==> src/rtl/button_arbiter_pkg.sv <==
`default_nettype none
// ============================================================================
// Module      : btn_arb_pkg
// Description : Shared constants for the tug-of-war button arbiter:
//               FSM state encodings and default debounce sizing.
// Revision    : 1.0 - initial release
// ============================================================================
package btn_arb_pkg;

    // Arbiter FSM state encoding (1 bit, explicit width)
    localparam logic [0:0] ARMED  = 1'b0;
    localparam logic [0:0] LOCKED = 1'b1;

    // Default debounce window: ~10 ms at 50 MHz
    localparam int DEB_CYCLES_DEF = 500000;
    localparam int CNT_W_DEF      = 20;

endpackage : btn_arb_pkg
`default_nettype wire

==> src/rtl/button_arbiter_if.sv <==
`default_nettype none
// ============================================================================
// Module      : button_arbiter_if
// Description : Signal bundle between the button arbiter and its environment.
//               slave  : arbiter side (buttons/control in, decisions out)
//               master : environment side (drives buttons/control)
// Ports       : pbl, pbr     raw pushbuttons (async, active-high)
//               clr          round-clear pulse, re-arms the arbiter
//               leds_on      round lights lit (presses legal)
//               l_adv/r_adv  one-cycle rope advance pulses
//               l_jump/r_jump sticky early-press flags
//               locked       decision made, awaiting clr
// Revision    : 1.0 - initial release
// ============================================================================
interface button_arbiter_if;

    logic pbl;
    logic pbr;
    logic clr;
    logic leds_on;
    logic l_adv;
    logic r_adv;
    logic l_jump;
    logic r_jump;
    logic locked;

    modport slave (
        input  pbl, pbr, clr, leds_on,
        output l_adv, r_adv, l_jump, r_jump, locked
    );

    modport master (
        output pbl, pbr, clr, leds_on,
        input  l_adv, r_adv, l_jump, r_jump, locked
    );

endinterface : button_arbiter_if
`default_nettype wire

==> src/rtl/button_arbiter_debounce.sv <==
`default_nettype none
// ============================================================================
// Module      : btn_debounce
// Description : One pushbutton conditioner: 2-flop synchroniser, consecutive-
//               cycle debounce counter, registered rising-edge detector.
// Ports       : clk, rst     clock / synchronous active-high reset
//               raw          asynchronous raw button level
//               press        one-cycle pulse on debounced 0->1
// Revision    : 1.0 - initial release
// ============================================================================
module btn_debounce
    import btn_arb_pkg::*;
#(
    parameter int DEB_CYCLES = DEB_CYCLES_DEF,
    parameter int CNT_W      = CNT_W_DEF
) (
    input  wire logic clk,
    input  wire logic rst,
    input  wire logic raw,
    output logic      press
);

    // Count value on the last of DEB_CYCLES consecutive mismatch cycles
    localparam logic [CNT_W-1:0] c_cnt_last = CNT_W'(DEB_CYCLES - 1);

    logic             r_sync1;
    logic             r_sync2;
    logic             r_level;
    logic             r_level_d;
    logic             r_press;
    logic [CNT_W-1:0] r_cnt;

    always_ff @(posedge clk) begin
        if (rst) begin
            r_sync1   <= 1'b0;
            r_sync2   <= 1'b0;
            r_level   <= 1'b0;
            r_level_d <= 1'b0;
            r_press   <= 1'b0;
            r_cnt     <= '0;
        end else begin
            r_sync1 <= raw;
            r_sync2 <= r_sync1;
            // Count only while the synced value disagrees with the level;
            // any agreeing cycle restarts the window.
            if (r_sync2 != r_level) begin
                if (r_cnt == c_cnt_last) begin
                    r_level <= r_sync2;
                    r_cnt   <= '0;
                end else begin
                    r_cnt <= r_cnt + CNT_W'(1);
                end
            end else begin
                r_cnt <= '0;
            end
            r_level_d <= r_level;
            r_press   <= r_level & ~r_level_d;
        end
    end

    assign press = r_press;

endmodule : btn_debounce
`default_nettype wire

==> src/rtl/button_arbiter.sv <==
`default_nettype none
// ============================================================================
// Module      : button_arbiter
// Description : Input stage for the tug-of-war game. Debounces both buttons,
//               picks one winner per round, emits one-cycle advance pulses and
//               locks until the game FSM pulses clr.
//               Build option: define BTN_ARB_JUMP_PENALTY_EN to penalise presses
//               made while the lights are off (the opponent advances and the
//               presser's jump flag is set). Undefined: such presses are ignored.
// Ports       : clk, rst     clock / synchronous active-high reset
//               bus          button_arbiter_if.slave (buttons, clr, leds_on in;
//                            l_adv, r_adv, l_jump, r_jump, locked out)
// Revision    : 1.0 - initial release
// ============================================================================
module button_arbiter
    import btn_arb_pkg::*;
#(
    parameter int DEB_CYCLES = DEB_CYCLES_DEF,
    parameter int CNT_W      = CNT_W_DEF
) (
    input  wire logic         clk,
    input  wire logic         rst,
    button_arbiter_if.slave   bus
);

    logic       w_press_l;
    logic       w_press_r;

    logic [0:0] r_state;
    logic [0:0] w_next_state;
    logic       r_l_adv;
    logic       r_r_adv;
    logic       r_l_jump;
    logic       r_r_jump;
    logic       w_l_adv;
    logic       w_r_adv;
    logic       w_l_jump;
    logic       w_r_jump;

    btn_debounce #(
        .DEB_CYCLES (DEB_CYCLES),
        .CNT_W      (CNT_W)
    ) u_deb_l (
        .clk   (clk),
        .rst   (rst),
        .raw   (bus.pbl),
        .press (w_press_l)
    );

    btn_debounce #(
        .DEB_CYCLES (DEB_CYCLES),
        .CNT_W      (CNT_W)
    ) u_deb_r (
        .clk   (clk),
        .rst   (rst),
        .raw   (bus.pbr),
        .press (w_press_r)
    );

    always_ff @(posedge clk) begin
        if (rst) begin
            r_state  <= ARMED;
            r_l_adv  <= 1'b0;
            r_r_adv  <= 1'b0;
            r_l_jump <= 1'b0;
            r_r_jump <= 1'b0;
        end else begin
            r_state  <= w_next_state;
            r_l_adv  <= w_l_adv;
            r_r_adv  <= w_r_adv;
            r_l_jump <= w_l_jump;
            r_r_jump <= w_r_jump;
        end
    end

    always_comb begin
        w_next_state = r_state;
        w_l_adv      = 1'b0;
        w_r_adv      = 1'b0;
`ifdef BTN_ARB_JUMP_PENALTY_EN
        w_l_jump     = r_l_jump;
        w_r_jump     = r_r_jump;
`else
        w_l_jump     = 1'b0;
        w_r_jump     = 1'b0;
`endif
        if (bus.clr) begin
            // clr wins over a same-cycle press; that press is dropped
            w_next_state = ARMED;
            w_l_jump     = 1'b0;
            w_r_jump     = 1'b0;
        end else begin
            case (r_state)
                ARMED: begin
                    // Simultaneous presses are a tie: nothing happens
                    if (w_press_l && !w_press_r) begin
                        if (bus.leds_on) begin
                            w_l_adv      = 1'b1;
                            w_next_state = LOCKED;
                        end
`ifdef BTN_ARB_JUMP_PENALTY_EN
                        else begin
                            w_r_adv      = 1'b1;
                            w_l_jump     = 1'b1;
                            w_next_state = LOCKED;
                        end
`endif
                    end else if (w_press_r && !w_press_l) begin
                        if (bus.leds_on) begin
                            w_r_adv      = 1'b1;
                            w_next_state = LOCKED;
                        end
`ifdef BTN_ARB_JUMP_PENALTY_EN
                        else begin
                            w_l_adv      = 1'b1;
                            w_r_jump     = 1'b1;
                            w_next_state = LOCKED;
                        end
`endif
                    end
                end
                default: begin
                    // LOCKED: presses are discarded until clr
                    w_next_state = LOCKED;
                end
            endcase
        end
    end

    assign bus.l_adv  = r_l_adv;
    assign bus.r_adv  = r_r_adv;
    assign bus.l_jump = r_l_jump;
    assign bus.r_jump = r_r_jump;
    assign bus.locked = (r_state == LOCKED);

endmodule : button_arbiter
`default_nettype wire
==> src/flat_wrapper.sv <==
// flat-port wrapper written by rule: the top's interface ports become plain ports
module button_arbiter_flat import btn_arb_pkg::*;
#(
    parameter int DEB_CYCLES = DEB_CYCLES_DEF,
    parameter int CNT_W      = CNT_W_DEF
)
  (clk, rst, bus_pbl, bus_pbr, bus_clr, bus_leds_on, bus_l_adv, bus_r_adv, bus_l_jump, bus_r_jump, bus_locked);
  button_arbiter_if bus_i ();
  input  wire logic clk;
  input  wire logic rst;
  input wire logic [$bits(bus_i.pbl)-1:0] bus_pbl;
  input wire logic [$bits(bus_i.pbr)-1:0] bus_pbr;
  input wire logic [$bits(bus_i.clr)-1:0] bus_clr;
  input wire logic [$bits(bus_i.leds_on)-1:0] bus_leds_on;
  output wire logic [$bits(bus_i.l_adv)-1:0] bus_l_adv;
  output wire logic [$bits(bus_i.r_adv)-1:0] bus_r_adv;
  output wire logic [$bits(bus_i.l_jump)-1:0] bus_l_jump;
  output wire logic [$bits(bus_i.r_jump)-1:0] bus_r_jump;
  output wire logic [$bits(bus_i.locked)-1:0] bus_locked;
  assign bus_i.pbl = bus_pbl;
  assign bus_i.pbr = bus_pbr;
  assign bus_i.clr = bus_clr;
  assign bus_i.leds_on = bus_leds_on;
  assign bus_l_adv = bus_i.l_adv;
  assign bus_r_adv = bus_i.r_adv;
  assign bus_l_jump = bus_i.l_jump;
  assign bus_r_jump = bus_i.r_jump;
  assign bus_locked = bus_i.locked;
  button_arbiter #(.DEB_CYCLES(DEB_CYCLES), .CNT_W(CNT_W)) u_core (.clk(clk), .rst(rst), .bus(bus_i));
endmodule
==> config.mk <==
export PLATFORM = asap7
export DESIGN_NAME = button_arbiter_flat
export DESIGN_NICKNAME = d
export VERILOG_FILES = /design/src/rtl/button_arbiter_pkg.sv /design/src/rtl/button_arbiter_if.sv /design/src/rtl/button_arbiter_debounce.sv /design/src/rtl/button_arbiter.sv /design/src/flat_wrapper.sv
export SDC_FILE = /design/constraint.sdc
export NUM_CORES = 1
export LEC_CHECK = 0
export ABC_AREA = 1
export BUFFER_PORTS_ARGS = -buffer_cell BUFx2_ASAP7_75t_R
export CAP_MARGIN = 20
export CORE_AREA = 1 1 9.3 9.5
export CORNER = TC
export DETAILED_ROUTE_END_ITERATION = 10
export DIE_AREA = 0 0 10.3 10.5
export PLACE_DENSITY = 0.83
export SLEW_MARGIN = 10
export SYNTH_ARGS = -nofsm -noshare
export SYNTH_HDL_FRONTEND = slang
export SYNTH_SLANG_ARGS = --single-unit
==> constraint.sdc <==
# times in ps, capacitances in fF
create_clock -name clk -period 360 [get_ports clk]
set_clock_uncertainty 15 [all_clocks]
set_input_delay 72 -clock clk [delete_from_list [all_inputs] [get_ports clk]]
set_output_delay 72 -clock clk [all_outputs]
set_load 0.5 [all_outputs]
==> results.md, run 1 <==
* Crit-path max cell delay at 83 ps
* Fmax at 3.44 GHz
* FF-to-FF Start: u_core.u_deb_l.r_cnt[16]
* RSZ-0062 raised after global routing: no
* Crit Path Class: flop to flop
* Clk Latency, worst-skew pair at between 50 and 60 ps
* Gpl congestion at 0.513
* Commonest cells after routing, fill and taps aside: NOR2x1 (61), DFFHQNx1 (53), INVx1 (43)
* CTS Sinks at 53
* Slew headroom at 0.690
* Crit path max-delay family: simple AND/OR/NAND/NOR gates
* CTS tree: done
* CP Launch Point: u_core.u_deb_l.r_cnt[16]
* Total Wirelength at 507 um
* First-pass GRT wire length at 911 um
* Avg WL per Cell at about 1.3 um
* Measured slew at the worst slew-check pin at 99.2 ps
* Finished Core Util at 0.658
* CP max FO at 11
* Commonest non-fill, non-tap cell in the layout: NOR2x1
* Final net count at 341
* Routed length on M4 at 16 um
* Max-slew violation count at 0
* Crit path DAT at 319 ps
* Rows at 31
* Final Cycle Share at 0.807
* Core Region at 69.2 um2
* Worst path buffer plus inverter count at 1
* H-tree depth at 2
* Synth Cell Area at 43.0 um2
* Gate Count Post-Synth at 323
* Flop2flop setup slack at 70 ps
* Peak VDD IR at 2.38 mV
* Longest Clk Path Bufs at 2
* Top post-synthesis cells by area: DFFHQNx1 (36%), NOR2x1 (12%), NAND2x1 (5.5%), AOI21x1 (4.6%), NAND3x1 (4.5%)
* PortBufs at 8
* Yosys warnings at 1
* Synth cell types at 28
* Post-synthesis xor/xnor area fraction at 0.0576
* CTS Hold Bufs at 0
* Adder-Cell Fraction of Synth Area at 0
* Count of final hold-check violations at 0
* Synth-to-Final Area Change at 5.83%
* Yosys top cell area share at 0.359
* Vias at about 2.3k
* Remaining DRCs at 0
* Dpl hpwl at 415 um
* Top cell type by total area after synthesis: DFFHQNx1
* Die area at roughly 110 um2
* Largest net degree at the start of global routing at 16
* Min-delay worst type: input pin to flop
* Total gr overflow at 0
* Startpoint Class: flop
* Register area share after synthesis at 0.359
* Status: finished clean
* Synthesized area per cell at 0.133 um2
* Setup repair bufs after CTS at 0
* Detailed Routing Iterations Pass 1 at 3
* Max-Cap Viols at 0
* Main combinational cell family by area after synthesis: simple AND/OR/NAND/NOR gates
* Fillcell total at 341
* Share of cells above drive strength 1 at 0.239
* Total Neg Setup Slack at 0 ps
* Synthesis-stage register bit count at 53
* Vias in the first global route at 2341
* Setup-failing EPs final at 0
* I/O pins at 11
* Hold Startpoint: bus_pbl
* Num CTS Buffers at 5
* Power per Cell Area at roughly 6000 mW/mm2
* M3 WL at 278 um
* Die width at between 10 and 15 um
* Worst Path Required at 388 ps
* Root buffer cell: BUFx2
* CP endpoint kind: flop
* Most used cell, CP: NAND2x1
* Critical Path Slowest Stage Cell: DFFHQNx1
* Starting DRT DRC Count at 16
* Post_cts resized at 0
* Clk pin slew, worst setup/hold paths at 47 ps
* Compound-Gate Fraction of Synth Area at 0.117
* Vias per cell at 5.68
* Total GRT Usage at 0.0626
* Detail Route Antenna Nets at 0
* DRT M2 WL at 198 um
* ANT cells at 0
* Simple logic cell fraction of the synthesized area at 0.388
* Min Tclk post-route at 290 ps
* P_leak at 37.1 nW
* Height of the die at ~11 um
* Initial Utilization at 0.622
* CP Cell Sequence: NOR2x2, NAND2x1, NOR2x1, NAND2x1, OAI21x1, BUFx6f, NOR3x1
[final timing paths]
path	to	cells after the start
worst max-delay path	u_core.u_deb_l.r_cnt[7]	7
worst min-delay path	u_core.u_deb_l.r_sync1	2
worst max register to register	u_core.u_deb_l.r_cnt[7]	7
worst min register to register	u_core.u_deb_r.r_sync2	1
[cell families (layout without fill, tap and decap cells)]
family                    Yosys count  count (layout)
and+or+nand+nor                   160             160
buffers and inverters              53              64
DFF                                53              53
xor gates and xnor gates           15              15
AOI/OAI and AO/OA                  41              41
other                               1               2
[registers in the layout, summed over array words and instances, names as in the netlist]
register / cells
u_core.bus.l_adv: 1
u_core.bus.locked: 1
u_core.bus.r_adv: 1
u_core.u_deb_l.press: 1
u_core.u_deb_l.r_cnt: 20
u_core.u_deb_l.r_level: 1
u_core.u_deb_l.r_level_d: 1
u_core.u_deb_l.r_sync1: 1
u_core.u_deb_l.r_sync2: 1
u_core.u_deb_r.press: 1
u_core.u_deb_r.r_cnt: 20
u_core.u_deb_r.r_level: 1
u_core.u_deb_r.r_level_d: 1
u_core.u_deb_r.r_sync1: 1
u_core.u_deb_r.r_sync2: 1
[synthesized netlist by cell type]
library cell and number:
AO31x2 3, NAND3x1 12, OAI21x1 16, NOR3x2 1
XOR2x1 4, AOI21x1 17, DFFHQNx1 53, NOR3x1 6
NAND2x2 10, TIELOx1 1, XOR2x2 7, AND2x4 2
INVx5 1, OR3x1 2, INVx2 1, NOR2x2 8
AND3x1 10, XNOR2x2 3, NOR2x1 61, AND2x2 21
INVx1 43, BUFx12f 2, AO21x1 1, XNOR2x1 1
NAND2x1 27, OA21x2 4, BUFx2 2, BUFx6f 4
[power by group]
group          switching, mW  internal, mW
Sequential          0.000598         0.173
Combinational        0.00405       0.00266
Clock                 0.0527        0.0468
[routing by layer]
metal / track usage / vias to the layer above / part of all wire
M1: - / 1001 / -
M2: 0.121 / 1192 / 0.39
M3: 0.146 / 41 / 0.55
M4: 0.0173 / 20 / 0.032
M5: 0.0164 / 0 / 0.026
M6: 0 / 0 / 0
M7: 0 / - / 0
[stage by stage]
stage | power, mW | cell area, um2 | hold WS, ps | instances | worst slack, ps
after global routing | 0.286 | 45.5 | 7.44 | 397 | 52.9
after global placement | 0.188 | 44.6 | 34.5 | 390 | 77.3
after floorplan | 0.189 | 43.0 | 33.1 | 324 | 103
final | 0.280 | 45.5 | 10.0 | 397 | 69.5
after CTS | 0.281 | 45.5 | 9.84 | 397 | 69.1
after detailed placement | 0.189 | 44.6 | 35.3 | 390 | 71.8
[area by class of cell]
class	instances	area [um2]	share of cell area
tie cells	2	0.0875	0.00192
multi-input cells	216	24.2	0.532
inverters	45	2.04	0.0449
flip-flops and latches	53	15.5	0.340
repair buffers	12	0.991	0.0218
clock buffers	7	0.919	0.0202
well taps	62	1.81	0.0397
Power figures use the tool's default switching activity.
==> run 2, diff against run 1 <==
--- a/config.mk
+++ b/config.mk
@@ -5,14 +5,14 @@
 export SDC_FILE = /design/constraint.sdc
 export NUM_CORES = 1
 export LEC_CHECK = 0
-export ABC_AREA = 1
+export ABC_AREA = 0
 export BUFFER_PORTS_ARGS = -buffer_cell BUFx2_ASAP7_75t_R
 export CAP_MARGIN = 20
-export CORE_AREA = 1 1 9.3 9.5
+export CORE_AREA = 1 1 8.8 9
 export CORNER = TC
 export DETAILED_ROUTE_END_ITERATION = 10
-export DIE_AREA = 0 0 10.3 10.5
-export PLACE_DENSITY = 0.83
+export DIE_AREA = 0 0 9.8 10
+export PLACE_DENSITY = 0.74
 export SLEW_MARGIN = 10
 export SYNTH_ARGS = -nofsm -noshare
 export SYNTH_HDL_FRONTEND = slang
==> constraint.sdc (replaced) <==
# times in ps, capacitances in fF
create_clock -name clk -period 265 [get_ports clk]
set_clock_uncertainty 15 [all_clocks]
set_input_delay 53 -clock clk [delete_from_list [all_inputs] [get_ports clk]]
set_output_delay 53 -clock clk [all_outputs]
set_load 0.5 [all_outputs]
==> run 2 against run 1 <==
The flow now finishes with violations (setup timing). Synthesized area decreased by 27%. First-iteration DRC count up 100%. Core utilization up 1.8 points. Combinational power up 60%. Register-to-register slack got worse by 100 ps. Largest cell class is now sequential cells. Critical path type unchanged. Fmax fell by 2.2%. Critical endpoint is now u_core.u_deb_l.r_cnt[11].
==> results.md, run 2 <==
* Place WS at -36.5 ps
* Routed length on M4 at 29 um
* Startpoint Class: flop
* Dpl hpwl at 340 um
* DRT M2 WL at 208 um
* Total GRT Usage at 0.0659
* Hold path endpoint: u_core.u_deb_l.r_sync1
* ANT cells at 0
* Cell count of the worst reg-to-reg path at 6
* Largest regs: u_core.u_deb_l.r_cnt x20, u_core.u_deb_r.r_cnt x20
* Power per Cell Area at 11200 mW/mm2
* CTS tree: done
* Layout Cells excl Fill at 360
* Root buffer cell: BUFx2
* Clk pin slew, worst setup/hold paths at about 53 ps
* Top post-synthesis cells by area: DFFHQNx1 (49%), AND3x1 (10%), NAND2x1 (8.4%), XOR2x2 (4.6%), OR4x1 (4.2%)
* Vias per cell at 5.83
* Dpl cells at 327
* Rows at 29
* Max-slew violation count at 0
* Largest net degree at the start of global routing at 19
* First-pass GRT wire length at ~840 um
* Commonest cells after routing, fill and taps aside: BUFx3 (55), DFFHQNx1 (53), AND3x1 (36)
* Worst path buffer plus inverter count at 1
* Hold Startpoint: bus_pbl
* P_leak at 44.2 nW
* Comb pwr share at 0.024
* PortBufs at 8
* CP endpoint kind: flop
* Peak VDD IR at around 3.2 mV
* Final Cycle Share at 1.12
* Crit path max-delay family: simple AND/OR/NAND/NOR gates
* Most used cell, CP: OR4x1
* Die width at 9.80 um
* Final net count at 307
* Synth-to-Final Area Change at 30.4%
* M3 WL at 266 um
* Final Cell Area at about 41 um2
* Initial Utilization at 0.518
* Height of the die at 10 um
* Min-delay worst type: input pin to flop
* CTS Sinks at between 50 and 60
* Count of final hold-check violations at 0
* Total Neg Setup Slack at -483 ps
* Max-Cap Viols at 0
* Die area at 98.0 um2
* Top cell type by total area after synthesis: DFFHQNx1
* Total Wirelength at 512 um
* Yosys top cell area share at 0.493
* Fmax at 3.37 GHz
* Starting DRT DRC Count at 32
* Gpl congestion at 0.535
* Synth cell types at 26
* Yosys warnings at 1
* Fillcell total at 295
* Post-synth top flop: DFFHQNx1
* Clock Power Share at 0.460
* Num CTS Buffers at 5
* Avg WL per Cell at 1.42 um
* Detailed Routing Iterations Pass 1 at 2
* Gate Count Post-Synth at 225
* CP Cell Sequence: OR5x1, BUFx3, OR4x1, OR4x1, NAND2x1, AND3x1
* Synth Cell Area at 31.3 um2
* Top post-synthesis cells by count: DFFHQNx1 (53), AND3x1 (36), NAND2x1 (30), INVx1 (15)
* Worst Path Required at 297 ps
* Vias in the first global route at 2043
* Sw Share at 0.184
* FF-to-FF Start: u_core.u_deb_l.r_cnt[2]
* Slew headroom at 0.835
* Core Region at 60.5 um2
* Async set or reset register ratio after synthesis at 0
* Crit Reg-Reg Endpoint: u_core.u_deb_l.r_cnt[11]
* Detail Route Antenna Nets at 0
* Crit-path max cell delay at 63 ps
* Synthesized area per cell at approximately 0.14 um2
* Synthesis-stage register bit count at 53
* Longest Clk Path Bufs at 2
* Flop2flop setup slack at -32 ps
* Crit path DAT at around 330 ps
* Vias at around 2.1k
* Clk Latency, worst-skew pair at 61 ps
* Measured slew at the worst slew-check pin at 52.7 ps
* Violated checks: setup timing
* I/O pins at 11
* Worst hold stages at 3
* Final worst slack at -31.9 ps
* Pwr Total at 0.456 mW
* Setup-failing EPs final at 27
* Status: finished with violations
* Commonest non-fill, non-tap cell in the layout: BUFx3
* Register area share after synthesis at 0.493
* Remaining DRCs at 0
* Sequential power share at 0.517
* Critical Path Slowest Stage Cell: DFFHQNx1
* H-tree depth at 2
* Count leader, synth: DFFHQNx1
* Crit Path Class: flop to flop
* Min Tclk post-route at 297 ps
* Total gr overflow at 0
* RSZ-0062 raised after global routing: yes
* Placed cell areas at approximately 37 um2
* NetSw at 0.0841 mW
* CP max FO at 4
* Share of cells above drive strength 1 at 0.397
* Internal power at 0.372 mW
==> run 2: worst min-delay path: stages <==
cell and delay [ps]:
BUFx2 15, BUFx2 17, AND2x2 18
==> run 2: kinds of logic (layout without fill, tap and decap cells) <==
kind of cell | count (synthesis) | in the layout | share of synthesized area
AND/OR/NAND/NOR | 131 | 132 | 0.383
flip-flops | 53 | 53 | 0.493
buffers and inverters | 21 | 96 | 0.0367
XOR/XNOR | 10 | 10 | 0.0512
AO/OA/AOI/OAI | 9 | 9 | 0.0344
other | 1 | 2 | 0.00140
==> run 2: timing repair <==
action                     CTS  global route
pin swaps                   16            21
resized for setup            3             6
setup endpoints to repair   28            37
setup buffers               10             7
hold buffers                 4             2
hold endpoints to repair     5             4
cloned                       1             2
==> run 2: how the worst max path moves through the flow <==
stage	start	end	slack (ps)	cells after the start
after CTS	u_core.u_deb_l.r_cnt[4]	u_core.u_deb_l.r_cnt[17]	-31	5
after global routing	u_core.u_deb_l.r_cnt[2]	u_core.u_deb_l.r_cnt[11]	-39	6
after detailed placement	u_core.u_deb_r.r_cnt[3]	u_core.u_deb_r.r_cnt[17]	-37	5
after floorplan	u_core.u_deb_l.r_cnt[0]	u_core.u_deb_l.r_cnt[17]	-56	6
final	u_core.u_deb_l.r_cnt[2]	u_core.u_deb_l.r_cnt[11]	-32	6
after global placement	u_core.u_deb_l.r_cnt[4]	u_core.u_deb_l.r_cnt[17]	-31	5
==> run 2: power by group through the flow <==
stage | clock network, mW | logic (mW) | registers [mW]
floorplan | 0 | 0.00591 | 0.247
global placement | 0 | 0.00798 | 0.247
detailed placement | 0 | 0.00803 | 0.247
CTS | 0.211 | 0.00935 | 0.236
global route | 0.217 | 0.0114 | 0.236
finish | 0.210 | 0.0108 | 0.236
==> run 2: layout make-up <==
type | instances | area, um2 | share of cell area
tap | 58 | 1.69 | 0.0414
inverter | 15 | 0.656 | 0.0161
tie | 2 | 0.0875 | 0.00214
timing repair buffer | 73 | 6.39 | 0.156
sequential | 53 | 15.5 | 0.378
clock buffer | 8 | 1.68 | 0.0410
multi-input combinational | 151 | 14.9 | 0.365
==> run 2: per-stage QoR <==
step,utilization,hold slack [ps]
2_1_floorplan,-,33.7
3_5_place_dp,0.609,35.4
5_1_grt,0.676,0.606
3_3_place_gp,0.609,34.0
4_1_cts,0.660,1.06
6_report,0.676,4.66
==> run 2: layer usage <==
layer / up-vias / part of all wire / global-route usage
M6: 0 / 0 / 0
M3: 82 / 0.52 / 0.140
M4: 7 / 0.057 / 0.0181
M2: 1095 / 0.41 / 0.141
M7: - / 0 / 0
M1: 914 / - / -
M5: 0 / 0.018 / 0.0197
